[src/rtl/bit_flip_pkg.sv]
// ---------------------------------------------------------------------------
// bit_flip_pkg
//
// Purpose:
//   Shared definitions for the FFT writeback address path. This package holds
//   the one common bit-reverse function, so every block that needs the
//   bit-reversed ordering uses the same definition of it.
//
// Contents:
//   DEFAULT_WORD_SIZE - default data word width used by bit_flip and its lanes
//   DEFAULT_ADDR_SIZE - default address width used by bit_flip and its lanes
//   MAX_ADDR_SIZE     - widest address the reverse function supports
//   wide_addr_t       - address container wide enough for any supported width
//   bit_reverse()     - reverses the low 'width' bits of an address
// ---------------------------------------------------------------------------
package bit_flip_pkg;

  localparam int DEFAULT_WORD_SIZE = 74;
  localparam int DEFAULT_ADDR_SIZE = 5;
  localparam int MAX_ADDR_SIZE     = 32;

  typedef logic [MAX_ADDR_SIZE-1:0] wide_addr_t;

  // The address sits right-justified in a MAX_ADDR_SIZE container with zeros
  // above it. Mirroring the whole container moves the address bits to the top
  // in reversed order, and shifting back down by the unused headroom leaves
  // result bit k equal to input bit width-1-k. A width of 1 is the identity.
  function automatic wide_addr_t bit_reverse(input wide_addr_t addr,
                                             input int         width);
    wide_addr_t mirrored;
    mirrored = {<<{addr}};
    return mirrored >> (MAX_ADDR_SIZE - width);
  endfunction

endpackage

[src/rtl/bit_flip_if.sv]
// ---------------------------------------------------------------------------
// bit_flip_if
//
// Purpose:
//   Bundles the two-lane address/data pipe that passes through bit_flip.
//   There is no handshake: a new pair is presented on every clock.
//
// Parameters:
//   WORD_SIZE - data word width in bits
//   ADDR_SIZE - address width in bits
//
// Signals:
//   i_pipeaddr_A / i_pipeaddr_B - source addresses for lanes A and B
//   i_pipedata_A / i_pipedata_B - data words for lanes A and B
//   o_pipeaddr_A / o_pipeaddr_B - registered, bit-reversed addresses
//   o_pipedata_A / o_pipedata_B - registered data words
//
// Modports:
//   master - the upstream stage: drives the i_* side, observes the o_* side
//   slave  - bit_flip itself: consumes the i_* side, drives the o_* side
// ---------------------------------------------------------------------------
interface bit_flip_if
  import bit_flip_pkg::*;
#(
  parameter int WORD_SIZE = DEFAULT_WORD_SIZE,
  parameter int ADDR_SIZE = DEFAULT_ADDR_SIZE
) ();

  logic [ADDR_SIZE-1:0] i_pipeaddr_A;
  logic [ADDR_SIZE-1:0] i_pipeaddr_B;
  logic [WORD_SIZE-1:0] i_pipedata_A;
  logic [WORD_SIZE-1:0] i_pipedata_B;

  logic [ADDR_SIZE-1:0] o_pipeaddr_A;
  logic [ADDR_SIZE-1:0] o_pipeaddr_B;
  logic [WORD_SIZE-1:0] o_pipedata_A;
  logic [WORD_SIZE-1:0] o_pipedata_B;

  modport master (
    output i_pipeaddr_A,
    output i_pipeaddr_B,
    output i_pipedata_A,
    output i_pipedata_B,
    input  o_pipeaddr_A,
    input  o_pipeaddr_B,
    input  o_pipedata_A,
    input  o_pipedata_B
  );

  modport slave (
    input  i_pipeaddr_A,
    input  i_pipeaddr_B,
    input  i_pipedata_A,
    input  i_pipedata_B,
    output o_pipeaddr_A,
    output o_pipeaddr_B,
    output o_pipedata_A,
    output o_pipedata_B
  );

endinterface

[src/rtl/bit_flip_lane.sv]
// ---------------------------------------------------------------------------
// bit_flip_lane
//
// Purpose:
//   One lane of the bit_flip stage: a single address register that captures
//   the bit-reversed source address and a single data register that captures
//   the data word unchanged. Both registers load on every rising edge, so the
//   address and its data leave the lane together one cycle after entering.
//
// Parameters:
//   WORD_SIZE - data word width in bits (>= 1)
//   ADDR_SIZE - address width in bits (1 .. MAX_ADDR_SIZE)
//
// Ports:
//   i_CLK    - clock, rising edge
//   i_RST    - asynchronous, active-high reset; clears both registers
//   src_addr - incoming address
//   src_data - incoming data word
//   dst_addr - registered bit-reversed address
//   dst_data - registered data word
// ---------------------------------------------------------------------------
module bit_flip_lane
  import bit_flip_pkg::*;
#(
  parameter int WORD_SIZE = DEFAULT_WORD_SIZE,
  parameter int ADDR_SIZE = DEFAULT_ADDR_SIZE
) (
  input  logic                 i_CLK,
  input  logic                 i_RST,
  input  logic [ADDR_SIZE-1:0] src_addr,
  input  logic [WORD_SIZE-1:0] src_data,
  output logic [ADDR_SIZE-1:0] dst_addr,
  output logic [WORD_SIZE-1:0] dst_data
);

  // Address and data share one register stage so the pair stays aligned.
  // Reset is asynchronous so the outputs drop to zero the moment i_RST rises
  // and whatever pair was about to be captured is simply discarded. The
  // address is widened into the package container, reversed there, and cut
  // back to ADDR_SIZE bits; no offset is added here, that is the caller's job.
  always_ff @(posedge i_CLK or posedge i_RST) begin
    if (i_RST) begin
      dst_addr <= '0;
      dst_data <= '0;
    end else begin
      dst_addr <= ADDR_SIZE'(bit_reverse(wide_addr_t'(src_addr), ADDR_SIZE));
      dst_data <= src_data;
    end
  end

endmodule

[src/rtl/bit_flip.sv]
// ---------------------------------------------------------------------------
// bit_flip
//
// Purpose:
//   Bit-reversal stage of the FFT writeback pipeline. Two independent lanes
//   (A and B) each take an address/data pair every clock and present, one
//   cycle later, the bit-reversed address with its data word unchanged. There
//   is no enable, stall or handshake, and no path from any input to any
//   output that does not pass through a flop.
//
// Parameters:
//   WORD_SIZE - data word width in bits (default 74, minimum 1)
//   ADDR_SIZE - address width in bits to be reversed (default 5, minimum 1)
//
// Ports:
//   i_CLK - clock, all state updates on the rising edge
//   i_RST - asynchronous, active-high reset; forces all outputs to zero
//   pipe  - bit_flip_if slave modport carrying both lanes:
//             i_pipeaddr_A/B, i_pipedata_A/B in,
//             o_pipeaddr_A/B, o_pipedata_A/B out
// ---------------------------------------------------------------------------
module bit_flip
  import bit_flip_pkg::*;
#(
  parameter int WORD_SIZE = DEFAULT_WORD_SIZE,
  parameter int ADDR_SIZE = DEFAULT_ADDR_SIZE
) (
  input  logic       i_CLK,
  input  logic       i_RST,
  bit_flip_if.slave  pipe
);

  // Lane A. The lanes share nothing but clock and reset, so equal or swapped
  // addresses on A and B need no arbitration.
  bit_flip_lane #(
    .WORD_SIZE (WORD_SIZE),
    .ADDR_SIZE (ADDR_SIZE)
  ) u_lane_a (
    .i_CLK    (i_CLK),
    .i_RST    (i_RST),
    .src_addr (pipe.i_pipeaddr_A),
    .src_data (pipe.i_pipedata_A),
    .dst_addr (pipe.o_pipeaddr_A),
    .dst_data (pipe.o_pipedata_A)
  );

  // Lane B, identical to lane A.
  bit_flip_lane #(
    .WORD_SIZE (WORD_SIZE),
    .ADDR_SIZE (ADDR_SIZE)
  ) u_lane_b (
    .i_CLK    (i_CLK),
    .i_RST    (i_RST),
    .src_addr (pipe.i_pipeaddr_B),
    .src_data (pipe.i_pipedata_B),
    .dst_addr (pipe.o_pipeaddr_B),
    .dst_data (pipe.o_pipedata_B)
  );

endmodule

[src/flat_wrapper.sv]
// flat-port wrapper written by rule: the top's interface ports become plain ports
module bit_flip_flat import bit_flip_pkg::*;
#(
  parameter int WORD_SIZE = DEFAULT_WORD_SIZE,
  parameter int ADDR_SIZE = DEFAULT_ADDR_SIZE
)
  (i_CLK, i_RST, pipe_i_pipeaddr_A, pipe_i_pipeaddr_B, pipe_i_pipedata_A, pipe_i_pipedata_B, pipe_o_pipeaddr_A, pipe_o_pipeaddr_B, pipe_o_pipedata_A, pipe_o_pipedata_B);
  bit_flip_if #(.WORD_SIZE(WORD_SIZE), .ADDR_SIZE(ADDR_SIZE)) pipe_i ();
  input  logic i_CLK;
  input  logic i_RST;
  input wire logic [$bits(pipe_i.i_pipeaddr_A)-1:0] pipe_i_pipeaddr_A;
  input wire logic [$bits(pipe_i.i_pipeaddr_B)-1:0] pipe_i_pipeaddr_B;
  input wire logic [$bits(pipe_i.i_pipedata_A)-1:0] pipe_i_pipedata_A;
  input wire logic [$bits(pipe_i.i_pipedata_B)-1:0] pipe_i_pipedata_B;
  output wire logic [$bits(pipe_i.o_pipeaddr_A)-1:0] pipe_o_pipeaddr_A;
  output wire logic [$bits(pipe_i.o_pipeaddr_B)-1:0] pipe_o_pipeaddr_B;
  output wire logic [$bits(pipe_i.o_pipedata_A)-1:0] pipe_o_pipedata_A;
  output wire logic [$bits(pipe_i.o_pipedata_B)-1:0] pipe_o_pipedata_B;
  assign pipe_i.i_pipeaddr_A = pipe_i_pipeaddr_A;
  assign pipe_i.i_pipeaddr_B = pipe_i_pipeaddr_B;
  assign pipe_i.i_pipedata_A = pipe_i_pipedata_A;
  assign pipe_i.i_pipedata_B = pipe_i_pipedata_B;
  assign pipe_o_pipeaddr_A = pipe_i.o_pipeaddr_A;
  assign pipe_o_pipeaddr_B = pipe_i.o_pipeaddr_B;
  assign pipe_o_pipedata_A = pipe_i.o_pipedata_A;
  assign pipe_o_pipedata_B = pipe_i.o_pipedata_B;
  bit_flip #(.WORD_SIZE(WORD_SIZE), .ADDR_SIZE(ADDR_SIZE)) u_core (.i_CLK(i_CLK), .i_RST(i_RST), .pipe(pipe_i));
endmodule
[config.mk]
export PLATFORM = ihp-sg13g2
export DESIGN_NAME = bit_flip_flat
export DESIGN_NICKNAME = d
export VERILOG_FILES = /design/src/rtl/bit_flip_pkg.sv /design/src/rtl/bit_flip_if.sv /design/src/rtl/bit_flip_lane.sv /design/src/rtl/bit_flip.sv /design/src/flat_wrapper.sv
export SDC_FILE = /design/constraint.sdc
export NUM_CORES = 1
export LEC_CHECK = 0
export BUFFER_PORTS_ARGS = -buffer_cell sg13g2_buf_1
export CORE_UTILIZATION = 45
export CTS_CLUSTER_SIZE = 4
export DETAILED_ROUTE_END_ITERATION = 8
export PLACE_DENSITY_LB_ADDON = 0.08
export SYNTH_ARGS = -nofsm -noshare
export SYNTH_HDL_FRONTEND = slang
export SYNTH_SLANG_ARGS = --single-unit
[constraint.sdc]
create_clock -name i_CLK -period 6 [get_ports i_CLK]
set_clock_uncertainty 0.2 [all_clocks]
set_input_delay 0.9 -clock i_CLK [delete_from_list [all_inputs] [get_ports i_CLK]]
set_output_delay 0.9 -clock i_CLK [all_outputs]
set_load 0.02 [all_outputs]
==> metrics.md, run 1 <==
| Metric | Value |
|---|---|
| Outcome | `complete, but fails checks` |
| Failing checks | `fanout limit` |
| Final period utilization | `34.00%` |
| Die span in y | `166.2 um` |
| CP max-delay cell | `buf_1` |
| Core ar. | `0.01678 sq mm` |
| Hold WC Path Type | `primary input to flop` |
| DRC violations left | `0` |
| Die area | `0.02763 sq mm` |
| Comb_multi_in | `0` |
| IO Count | `318` |
| Synth-to-Final Area Change | `43.23%` |
| Cell mode on critical path | `buf_1` |
| Syn nets | `319` |
| CTS tree | `done` |
| DRT Pass-1 Iters | `4` |
| Initial Util | `46.17%` |
| Flop pwr share | `65.6%` |
| Finished Core Util | `66.13%` |
| Crit path DAT | `2.08 ns` |
| Hold path cells | `1` |
| CTS resizes | `0` |
| Max_slew headroom | `90.92%` |
| Setup Fix Bufs, Post-CTS | `0` |
| Routability cong. | `0.6337` |
| Crit path kind | `primary input to asynchronous set/reset pin` |
| Internal Power | `1868 uW` |
| Worst Setup EP | `u_core.u_lane_b.dst_data[35]` |
| Clk pwr share | `29.8%` |
| All-Layer GR Usage | `9.284%` |
| Root buf cell | `buf_4` |
| Top Family by Delay on Critical Path | `buffers and inverters` |
| Leakage | `0.4336 uW` |
| Syn avg cell area | `48.73 sq um` |
| Register area share after synthesis | `99.91%` |
| Initial antenna violation count | `0` |
| Wire length on Metal2 | `10.48 mm` |
| TritonCTS buffer count | `49` |
| Max-fanout violation count | `1` |
| Crit path max fanout | `8` |
| Congestion Overflow GR | `0` |
| Maxcap violations | `0` |
| Clock tree buffer depth | `3` |
| Clk slew on worst S/H paths | `0.04 ns` |
| DRT antenna net count | `0` |
| Critical path data required time | `6.04 ns` |
| Wire length on Metal4 | `168 um` |
| RSZ-0062 raised after global routing | `false` |
| Final wirelength | `18.98 mm` |
| Via count | `2650` |
| Row cnt | `34` |
| Mapped cell area | `0.007747 sq mm` |
| Final hold vios | `0` |
| DRT iter0 DRCs | `87` |
| Crit path capture type | `asynchronous set/reset pin` |
| Post-DR wirelength/cell | `34.38 um` |
| Yosys warning count | `1` |
| Setup-failing EPs final | `0` |
| Unique masters post-synth | `2` |
| First-pass GRT wire length | `27.01 mm` |
| Startpoint Class | `primary input` |
| Area of the multi-input gates | `0 sq um` |
| Slew Limit Fails | `0` |
| Crit-path cells | `buf_1 -> inv_2 -> buf_1 -> buf_1 -> buf_1 -> buf_1 -> buf_1` |
| # Taps | `0` |
| Hold_buf cts | `0` |
| Logic pwr share | `4.6%` |
| Cell depth of the worst setup path | `7` |
| Post-Syn Instances | `159` |
| Worst-margin pin slew | `0.2276 ns` |
| Max H-tree Level | `5` |
| Fin nets | `712` |
| FF+latch count, synth | `158` |
| PwrDens | `198.7 mW/mm^2` |
| Setup TNS | `0 ns` |
| Final period demand of the worst path | `2.040 ns` |
| Sw Ratio | `15.24%` |
| Buffers plus inverters on the worst setup path | `7` |
| Crit-path max cell delay | `0.25 ns` |
| Ant. Diodes | `0` |
| Critical Path Start | `i_RST` |
| # clock sinks | `158` |
| Via/cell ratio | `4.801` |
| Vias in the first global route | `3072` |
| Fraction of layout cells with a size suffix above 1 | `9.058%` |
| WL Metal3 | `8.331 mm` |
| Die W | `166.2 um` |
| Fmax | `0.4902 GHz` |
| Peak VDD IR | `1542 uV` |
| Largest net degree at the start of global routing | `17` |
| NetSw | `335.9 uW` |
| PortBufs | `317` |
| Final HPWL DP | `16.10 mm` |
## metal layers
metal	GRT usage [%]	vias up	share of wire [%]
Metal1	-	1434	-
Metal2	23.47	1204	55
Metal3	14.49	12	44
Metal4	0.2292	0	0.89
Metal5	0	-	0
## cells by family after synthesis
logic type / count (synthesis) / synth area share [%]
buf+inv: 1 / 0.09368
flops: 158 / 99.91
## power groups by stage
| stage | clock network [uW] | logic (uW) | registers, uW |
|---|---|---|---|
| after CTS | 669 | 104 | 1450 |
| final | 657 | 102 | 1450 |
| after global placement | 0 | 103 | 1460 |
| after floorplan | 0 | 9.70 | 1490 |
| after global routing | 719 | 110 | 1450 |
| after detailed placement | 0 | 103 | 1460 |
## cells in the mapped netlist
| cell | count | area share, % |
|---|---|---|
| dfrbpq_1 | 158 | 100 |
| inv_2 | 1 | 0.094 |
## flip-flops by register name, summed over array words and instances (netlist names)
register	flops
u_core.u_lane_a.dst_data	74
u_core.u_lane_b.dst_data	74
u_core.u_lane_a.dst_addr	5
u_core.u_lane_b.dst_addr	5
## final cells by class
type / instances / area, sq um
Clock buffer: 49 / 856.4
Inverter: 1 / 7.258
Fill cell: 762 / 5683
Clock inverter: 2 / 10.89
Timing Repair Buffer: 342 / 2482
Sequential cell: 158 / 7740
## worst min-delay path by stage
stage	slack, ns	end	from
after global routing	0.31	u_core.u_lane_a.dst_data[13]	pipe_i_pipedata_A[13]
after global placement	0.78	u_core.u_lane_a.dst_data[4]	pipe_i_pipedata_A[4]
final	0.35	u_core.u_lane_b.dst_data[41]	pipe_i_pipedata_B[41]
after floorplan	0.73	u_core.u_lane_a.dst_addr[0]	pipe_i_pipeaddr_A[4]
after detailed placement	0.78	u_core.u_lane_a.dst_data[4]	pipe_i_pipedata_A[4]
after CTS	0.34	u_core.u_lane_b.dst_data[57]	pipe_i_pipedata_B[57]
## metrics by stage
stage	instances	worst slack, ns	total power, uW	hold WS, ns	area (sq um)
after CTS	552	3.930	2218	0.3387	11100
after detailed placement	501	3.498	1562	0.7838	10230
after global routing	552	3.833	2276	0.3088	11100
after floorplan	159	3.321	1504	0.7322	7747
after global placement	501	3.544	1562	0.7837	10230
final	552	3.960	2205	0.3546	11100
## layout by cell type, fill, tap and decap left out
cell      count
buf_1       342
dfrbpq_1    158
buf_8        16
inv_2         1
inv_1         2
buf_4        33
Note: power is estimated with default switching activity, not from simulation.
==> run 2: changes to the inputs <==
--- a/config.mk
+++ b/config.mk
@@ -6,7 +6,7 @@
 export NUM_CORES = 1
 export LEC_CHECK = 0
 export BUFFER_PORTS_ARGS = -buffer_cell sg13g2_buf_1
-export CORE_UTILIZATION = 45
+export CORE_UTILIZATION = 37
 export CTS_CLUSTER_SIZE = 4
 export DETAILED_ROUTE_END_ITERATION = 8
 export PLACE_DENSITY_LB_ADDON = 0.08
==> constraint.sdc (replaced) <==
create_clock -name i_CLK -period 1.7 [get_ports i_CLK]
set_clock_uncertainty 0.2 [all_clocks]
set_input_delay 0.255 -clock i_CLK [delete_from_list [all_inputs] [get_ports i_CLK]]
set_output_delay 0.255 -clock i_CLK [all_outputs]
set_load 0.02 [all_outputs]
==> metrics.md, run 2 (synthesis gave the netlist of run 1 again) <==
| Metric | Value |
|---|---|
| Outcome | `complete, but fails checks` |
| Failing checks | `fanout limit` |
| Max-fanout violation count | `1` |
| Worst Setup EP | `u_core.u_lane_a.dst_data[54]` |
| IO Count | `318` |
| Leakage | `0.5255 uW` |
| Final Power | `9706 uW` |
| Area of the multi-input gates | `0 sq um` |
| Critical path data required time | `1.68 ns` |
| Fraction of layout cells with a size suffix above 1 | `7.865%` |
| Crit path capture type | `asynchronous set/reset pin` |
| Crit path max fanout | `8` |
| Root buf cell | `buf_8` |
| Initial antenna violation count | `0` |
| Max_slew headroom | `90.92%` |
| Die W | `179.7 um` |
| Comb_multi_in | `0` |
| DRT iter0 DRCs | `111` |
| Clock tree buffer depth | `3` |
| CTS tree | `done` |
| Commonest non-fill, non-tap cell in the layout | `buf_1` |
| Startpoint Class | `primary input` |
| Via count | `3313` |
| Congestion Overflow GR | `0` |
| Peak VDD IR | `5835 uV` |
| DRT Pass-1 Iters | `4` |
| Slew Limit Fails | `0` |
| Post-DR wirelength/cell | `33.85 um` |
| Worst hold slack | `0.1451 ns` |
| Hold WC Path Type | `primary input to flop` |
| Fmax | `0.8011 GHz` |
| Initial Util | `38.47%` |
| Setup ws final | `0.4517 ns` |
| Final HPWL DP | `16.36 mm` |
| Synth-to-Final Area Change | `85.57%` |
| Routability cong. | `0.5990` |
| Final period utilization | `73.43%` |
| Max H-tree Level | `5` |
| Placed Cells | `502` |
| Final period demand of the worst path | `1.248 ns` |
| Biggest regs | `u_core.u_lane_a.dst_data: 74 flops, u_core.u_lane_b.dst_data: 74 flops` |
| First-pass GRT wire length | `30.51 mm` |
| Worst-margin pin slew | `0.2278 ns` |
| Die area | `0.03229 sq mm` |
| Die span in y | `179.7 um` |
| # Taps | `0` |
| # clock sinks | `158` |
| Ant. Diodes | `0` |
| Clk slew on worst S/H paths | `0.03 ns` |
| Maxcap violations | `0` |
| Setup TNS | `0 ns` |
| RSZ-0062 raised after global routing | `false` |
| Core ar. | `0.02014 sq mm` |
| Vias in the first global route | `3562` |
| Largest net degree at the start of global routing | `17` |
| Post-Place Worst Slack | `0.4604 ns` |
| Crit path kind | `primary input to asynchronous set/reset pin` |
| Fin nets | `872` |
| All-Layer GR Usage | `8.920%` |
| Crit path DAT | `1.23 ns` |
| Row cnt | `37` |
| PortBufs | `317` |
| PwrDens | `675.1 mW/mm^2` |
| Commonest non-fill, non-tap cells in the layout | `buf_1, dlygate4sd3_1, dfrbpq_1` |
| Setup-failing EPs final | `0` |
| Critical Path Start | `i_RST` |
| Final wirelength | `24.10 mm` |
| DRC violations left | `0` |
| Via/cell ratio | `4.653` |
| TritonCTS buffer count | `49` |
| Final hold vios | `0` |
| DRT antenna net count | `0` |
| Post-route insts no fill | `712` |
| CTS resizes | `0` |
[run 2: power breakdown]
| part | total [uW] | internal (uW) | switching (uW) |
|---|---|---|---|
| logic | 604 | 318 | 286 |
| registers | 5120 | 5090 | 30.4 |
| clock network | 3980 | 2790 | 1200 |
[run 2: worst min path at each step]
stage | from | endpoint | slack, ns | depth (start not counted)
global route | pipe_i_pipedata_A[5] | u_core.u_lane_a.dst_data[5] | 0.12 | 2
finish | pipe_i_pipedata_A[62] | u_core.u_lane_a.dst_data[62] | 0.15 | 2
global placement | pipe_i_pipedata_A[0] | u_core.u_lane_a.dst_data[0] | 0.14 | 1
floorplan | pipe_i_pipeaddr_A[4] | u_core.u_lane_a.dst_addr[0] | 0.09 | 0
CTS | pipe_i_pipedata_A[14] | u_core.u_lane_a.dst_data[14] | -0.23 | 1
detailed placement | pipe_i_pipedata_A[68] | u_core.u_lane_a.dst_data[68] | 0.14 | 1
[run 2: area by class of cell]
class	instances	area, sq um
repair buffers	502	5111
flip-flops and latches	158	7740
fillers	755	5763
clock buffers	49	1504
clock inverters	2	10.89
inverters	1	10.89
[run 2: routing by layer]
metal	up-vias	routed length [um]	global-route usage, %
Metal1	1752	-	-
Metal2	1535	14050	23.03
Metal3	26	9837	13.63
Metal4	0	211	0
Metal5	-	0	0
[run 2: what timing repair did]
item                                   CTS  global route
endpoints found under the hold margin  161            50
setup buffers                            0             0
setup endpoints to repair                0             0
hold buffers                           111            48
[run 2: per-stage QoR]
stage	cell area (sq um)	util (%)
2_1_floorplan	7751	-
3_3_place_gp	10270	50.97
3_5_place_dp	10270	50.97
4_1_cts	13590	67.50
5_1_grt	14380	71.39
6_report	14380	71.39
[run 2: worst max-delay path: stages]
cell,delay (ns)
dlygate4sd3_1,0.36
buf_1,0.09
inv_4,0.06
buf_8,0.09
buf_2,0.14
buf_1,0.23
==> run 3: changes to the inputs <==
--- a/config.mk
+++ b/config.mk
@@ -5,6 +5,7 @@
 export SDC_FILE = /design/constraint.sdc
 export NUM_CORES = 1
 export LEC_CHECK = 0
+export ABC_AREA = 1
 export BUFFER_PORTS_ARGS = -buffer_cell sg13g2_buf_1
 export CORE_UTILIZATION = 37
 export CTS_CLUSTER_SIZE = 4
==> constraint.sdc (replaced) <==
create_clock -name i_CLK -period 1.05 [get_ports i_CLK]
set_clock_uncertainty 0.2 [all_clocks]
set_input_delay 0.1575 -clock i_CLK [delete_from_list [all_inputs] [get_ports i_CLK]]
set_output_delay 0.1575 -clock i_CLK [all_outputs]
set_load 0.02 [all_outputs]
==> metrics.md, run 3 (synthesis gave the netlist of run 1 again) <==
| Metric | Value |
|---|---|
| Die span in y | `179.7 um` |
| Peak VDD IR | `7587 uV` |
| Sw Ratio | `15.68%` |
| Failing checks | `fanout limit` |
| CP max-delay cell | `dfrbpq_1` |
| Hold WC Path Type | `primary input to flop` |
| DRC violations left | `0` |
| Crit path capture type | `output port` |
| NetSw | `2476 uW` |
| Crit path max fanout | `1` |
| Startpoint Class | `flop` |
| Via/cell ratio | `4.770` |
| Synth-to-Final Area Change | `89.06%` |
| Final period utilization | `98.64%` |
| Leakage | `0.5175 uW` |
| Fin nets | `874` |
| Final HPWL DP | `16.93 mm` |
| Hold path cells | `2` |
| Crit-path cells | `buf_1` |
| Commonest non-fill, non-tap cell in the layout | `buf_1` |
| DRT Pass-1 Iters | `4` |
| Initial Util | `38.47%` |
| Top Family by Delay on Critical Path | `flip-flops` |
| Outcome | `complete, but fails checks` |
| Wire length on Metal4 | `70 um` |
| Area of the multi-input gates | `0 sq um` |
| Post-Place Worst Slack | `0.08844 ns` |
| IO Count | `318` |
| Vias in the first global route | `3540` |
| Clock tree buffer depth | `3` |
| Max_slew headroom | `92.85%` |
| Crit-path max cell delay | `0.19 ns` |
| Initial antenna violation count | `0` |
| PwrDens | `1078 mW/mm^2` |
| Clk pwr share | `40.9%` |
| DRT antenna net count | `0` |
| Internal Power | `13320 uW` |
| Congestion Overflow GR | `0` |
| PortBufs | `317` |
| First-pass GRT wire length | `30.88 mm` |
| Max H-tree Level | `5` |
| Final Power | `15800 uW` |
| Hold Path Sink | `u_core.u_lane_a.dst_data[46]` |
| All-Layer GR Usage | `8.926%` |
| Final hold vios | `0` |
| # clock sinks | `158` |
| Worst-margin pin slew | `0.1792 ns` |
| TritonCTS buffer count | `49` |
| Post-DR wirelength/cell | `34.11 um` |
| Biggest regs | `u_core.u_lane_a.dst_data: 74 flops, u_core.u_lane_b.dst_data: 74 flops` |
| Logic pwr share | `6.6%` |
| Die W | `179.7 um` |
| Wire length on Metal2 | `14.48 mm` |
| Largest net degree at the start of global routing | `17` |
| Final period demand of the worst path | `1.036 ns` |
| Final wirelength | `24.35 mm` |
| Row cnt | `37` |
| Root buf cell | `buf_8` |
| Comb_multi_in | `0` |
| Routability cong. | `0.6313` |
| WL Metal3 | `9.804 mm` |
| Setup-failing EPs final | `0` |
| Fraction of layout cells with a size suffix above 1 | `20.59%` |
| Setup Fix Bufs, Post-CTS | `0` |
| Setup ws final | `0.01426 ns` |
| Fmax | `0.9655 GHz` |
| DRT iter0 DRCs | `136` |
| Buffers plus inverters on the worst setup path | `1` |
| Core ar. | `0.02014 sq mm` |
| Ant. Diodes | `0` |
| Critical path data required time | `0.69 ns` |
| Crit path DAT | `0.68 ns` |
| # Taps | `0` |
| Maxcap violations | `0` |
| Min-delay src | `pipe_i_pipedata_A[46]` |
| Max-fanout violation count | `1` |
| Die area | `0.03229 sq mm` |
| Slew Limit Fails | `0` |
| Setup TNS | `0 ns` |
| Flop pwr share | `52.5%` |
| Finished Core Util | `72.73%` |
| CTS tree | `done` |
| Via count | `3406` |
| Crit path kind | `flop to output port` |
| Cell depth of the worst setup path | `1` |
| Commonest non-fill, non-tap cells in the layout | `buf_1, dlygate4sd3_1, dfrbpq_1` |
| Worst hold slack | `0.05229 ns` |
| Clk slew on worst S/H paths | `0.03 ns` |
==> run 3: changes by cell type in the layout (fill, tap and decap cells not counted), sizes merged <==
| cell | change |
|---|---|
| buf | +2 |
==> run 3: how the worst max path moves through the flow <==
stage                                            start                           end  slack [ns]
after detailed placement                         i_RST  u_core.u_lane_b.dst_data[39]        0.09
after global placement                           i_RST  u_core.u_lane_b.dst_data[47]        0.10
after global routing      u_core.u_lane_a.dst_data[44]         pipe_o_pipedata_A[44]       -0.02
after floorplan                                  i_RST   u_core.u_lane_a.dst_addr[0]        0.16
final                     u_core.u_lane_a.dst_data[44]         pipe_o_pipedata_A[44]        0.01
after CTS                 u_core.u_lane_b.dst_data[73]         pipe_o_pipedata_B[73]       0.006
==> run 3: final cells by class <==
type | instances | area (sq um)
Sequential cell | 158 | 7740
Fill cell | 751 | 5492
Timing Repair Buffer | 504 | 5374
Clock buffer | 49 | 1504
Inverter | 1 | 18.14
Clock inverter | 2 | 10.89
==> run 3: power groups by stage <==
stage | Combinational (uW) | Sequential [uW] | Clock (uW)
final | 1040 | 8290 | 6460
after global routing | 1100 | 8310 | 6810
after CTS | 885 | 8290 | 6520
after detailed placement | 625 | 8340 | 0
after global placement | 627 | 8340 | 0
after floorplan | 56.5 | 8510 | 0
==> run 3: routing by layer <==
layer	part of all wire (%)	track usage [%]
Metal5	0	0
Metal4	0.29	0.09786
Metal3	40	13.44
Metal2	59	23.19
==> run 3: per-stage QoR <==
step                      cells  cell area, sq um
after global placement      504             10370
final                       714             14650
after floorplan             159              7758
after detailed placement    504             10370
after global routing        714             14650
after CTS                   667             13710
==> run 3: what timing repair did <==
action	CTS	global route
gates resized for setup	1	79
cloned	0	0
hold buffers	112	47
endpoints found under the setup margin	1	77
hold endpoints to repair	169	57
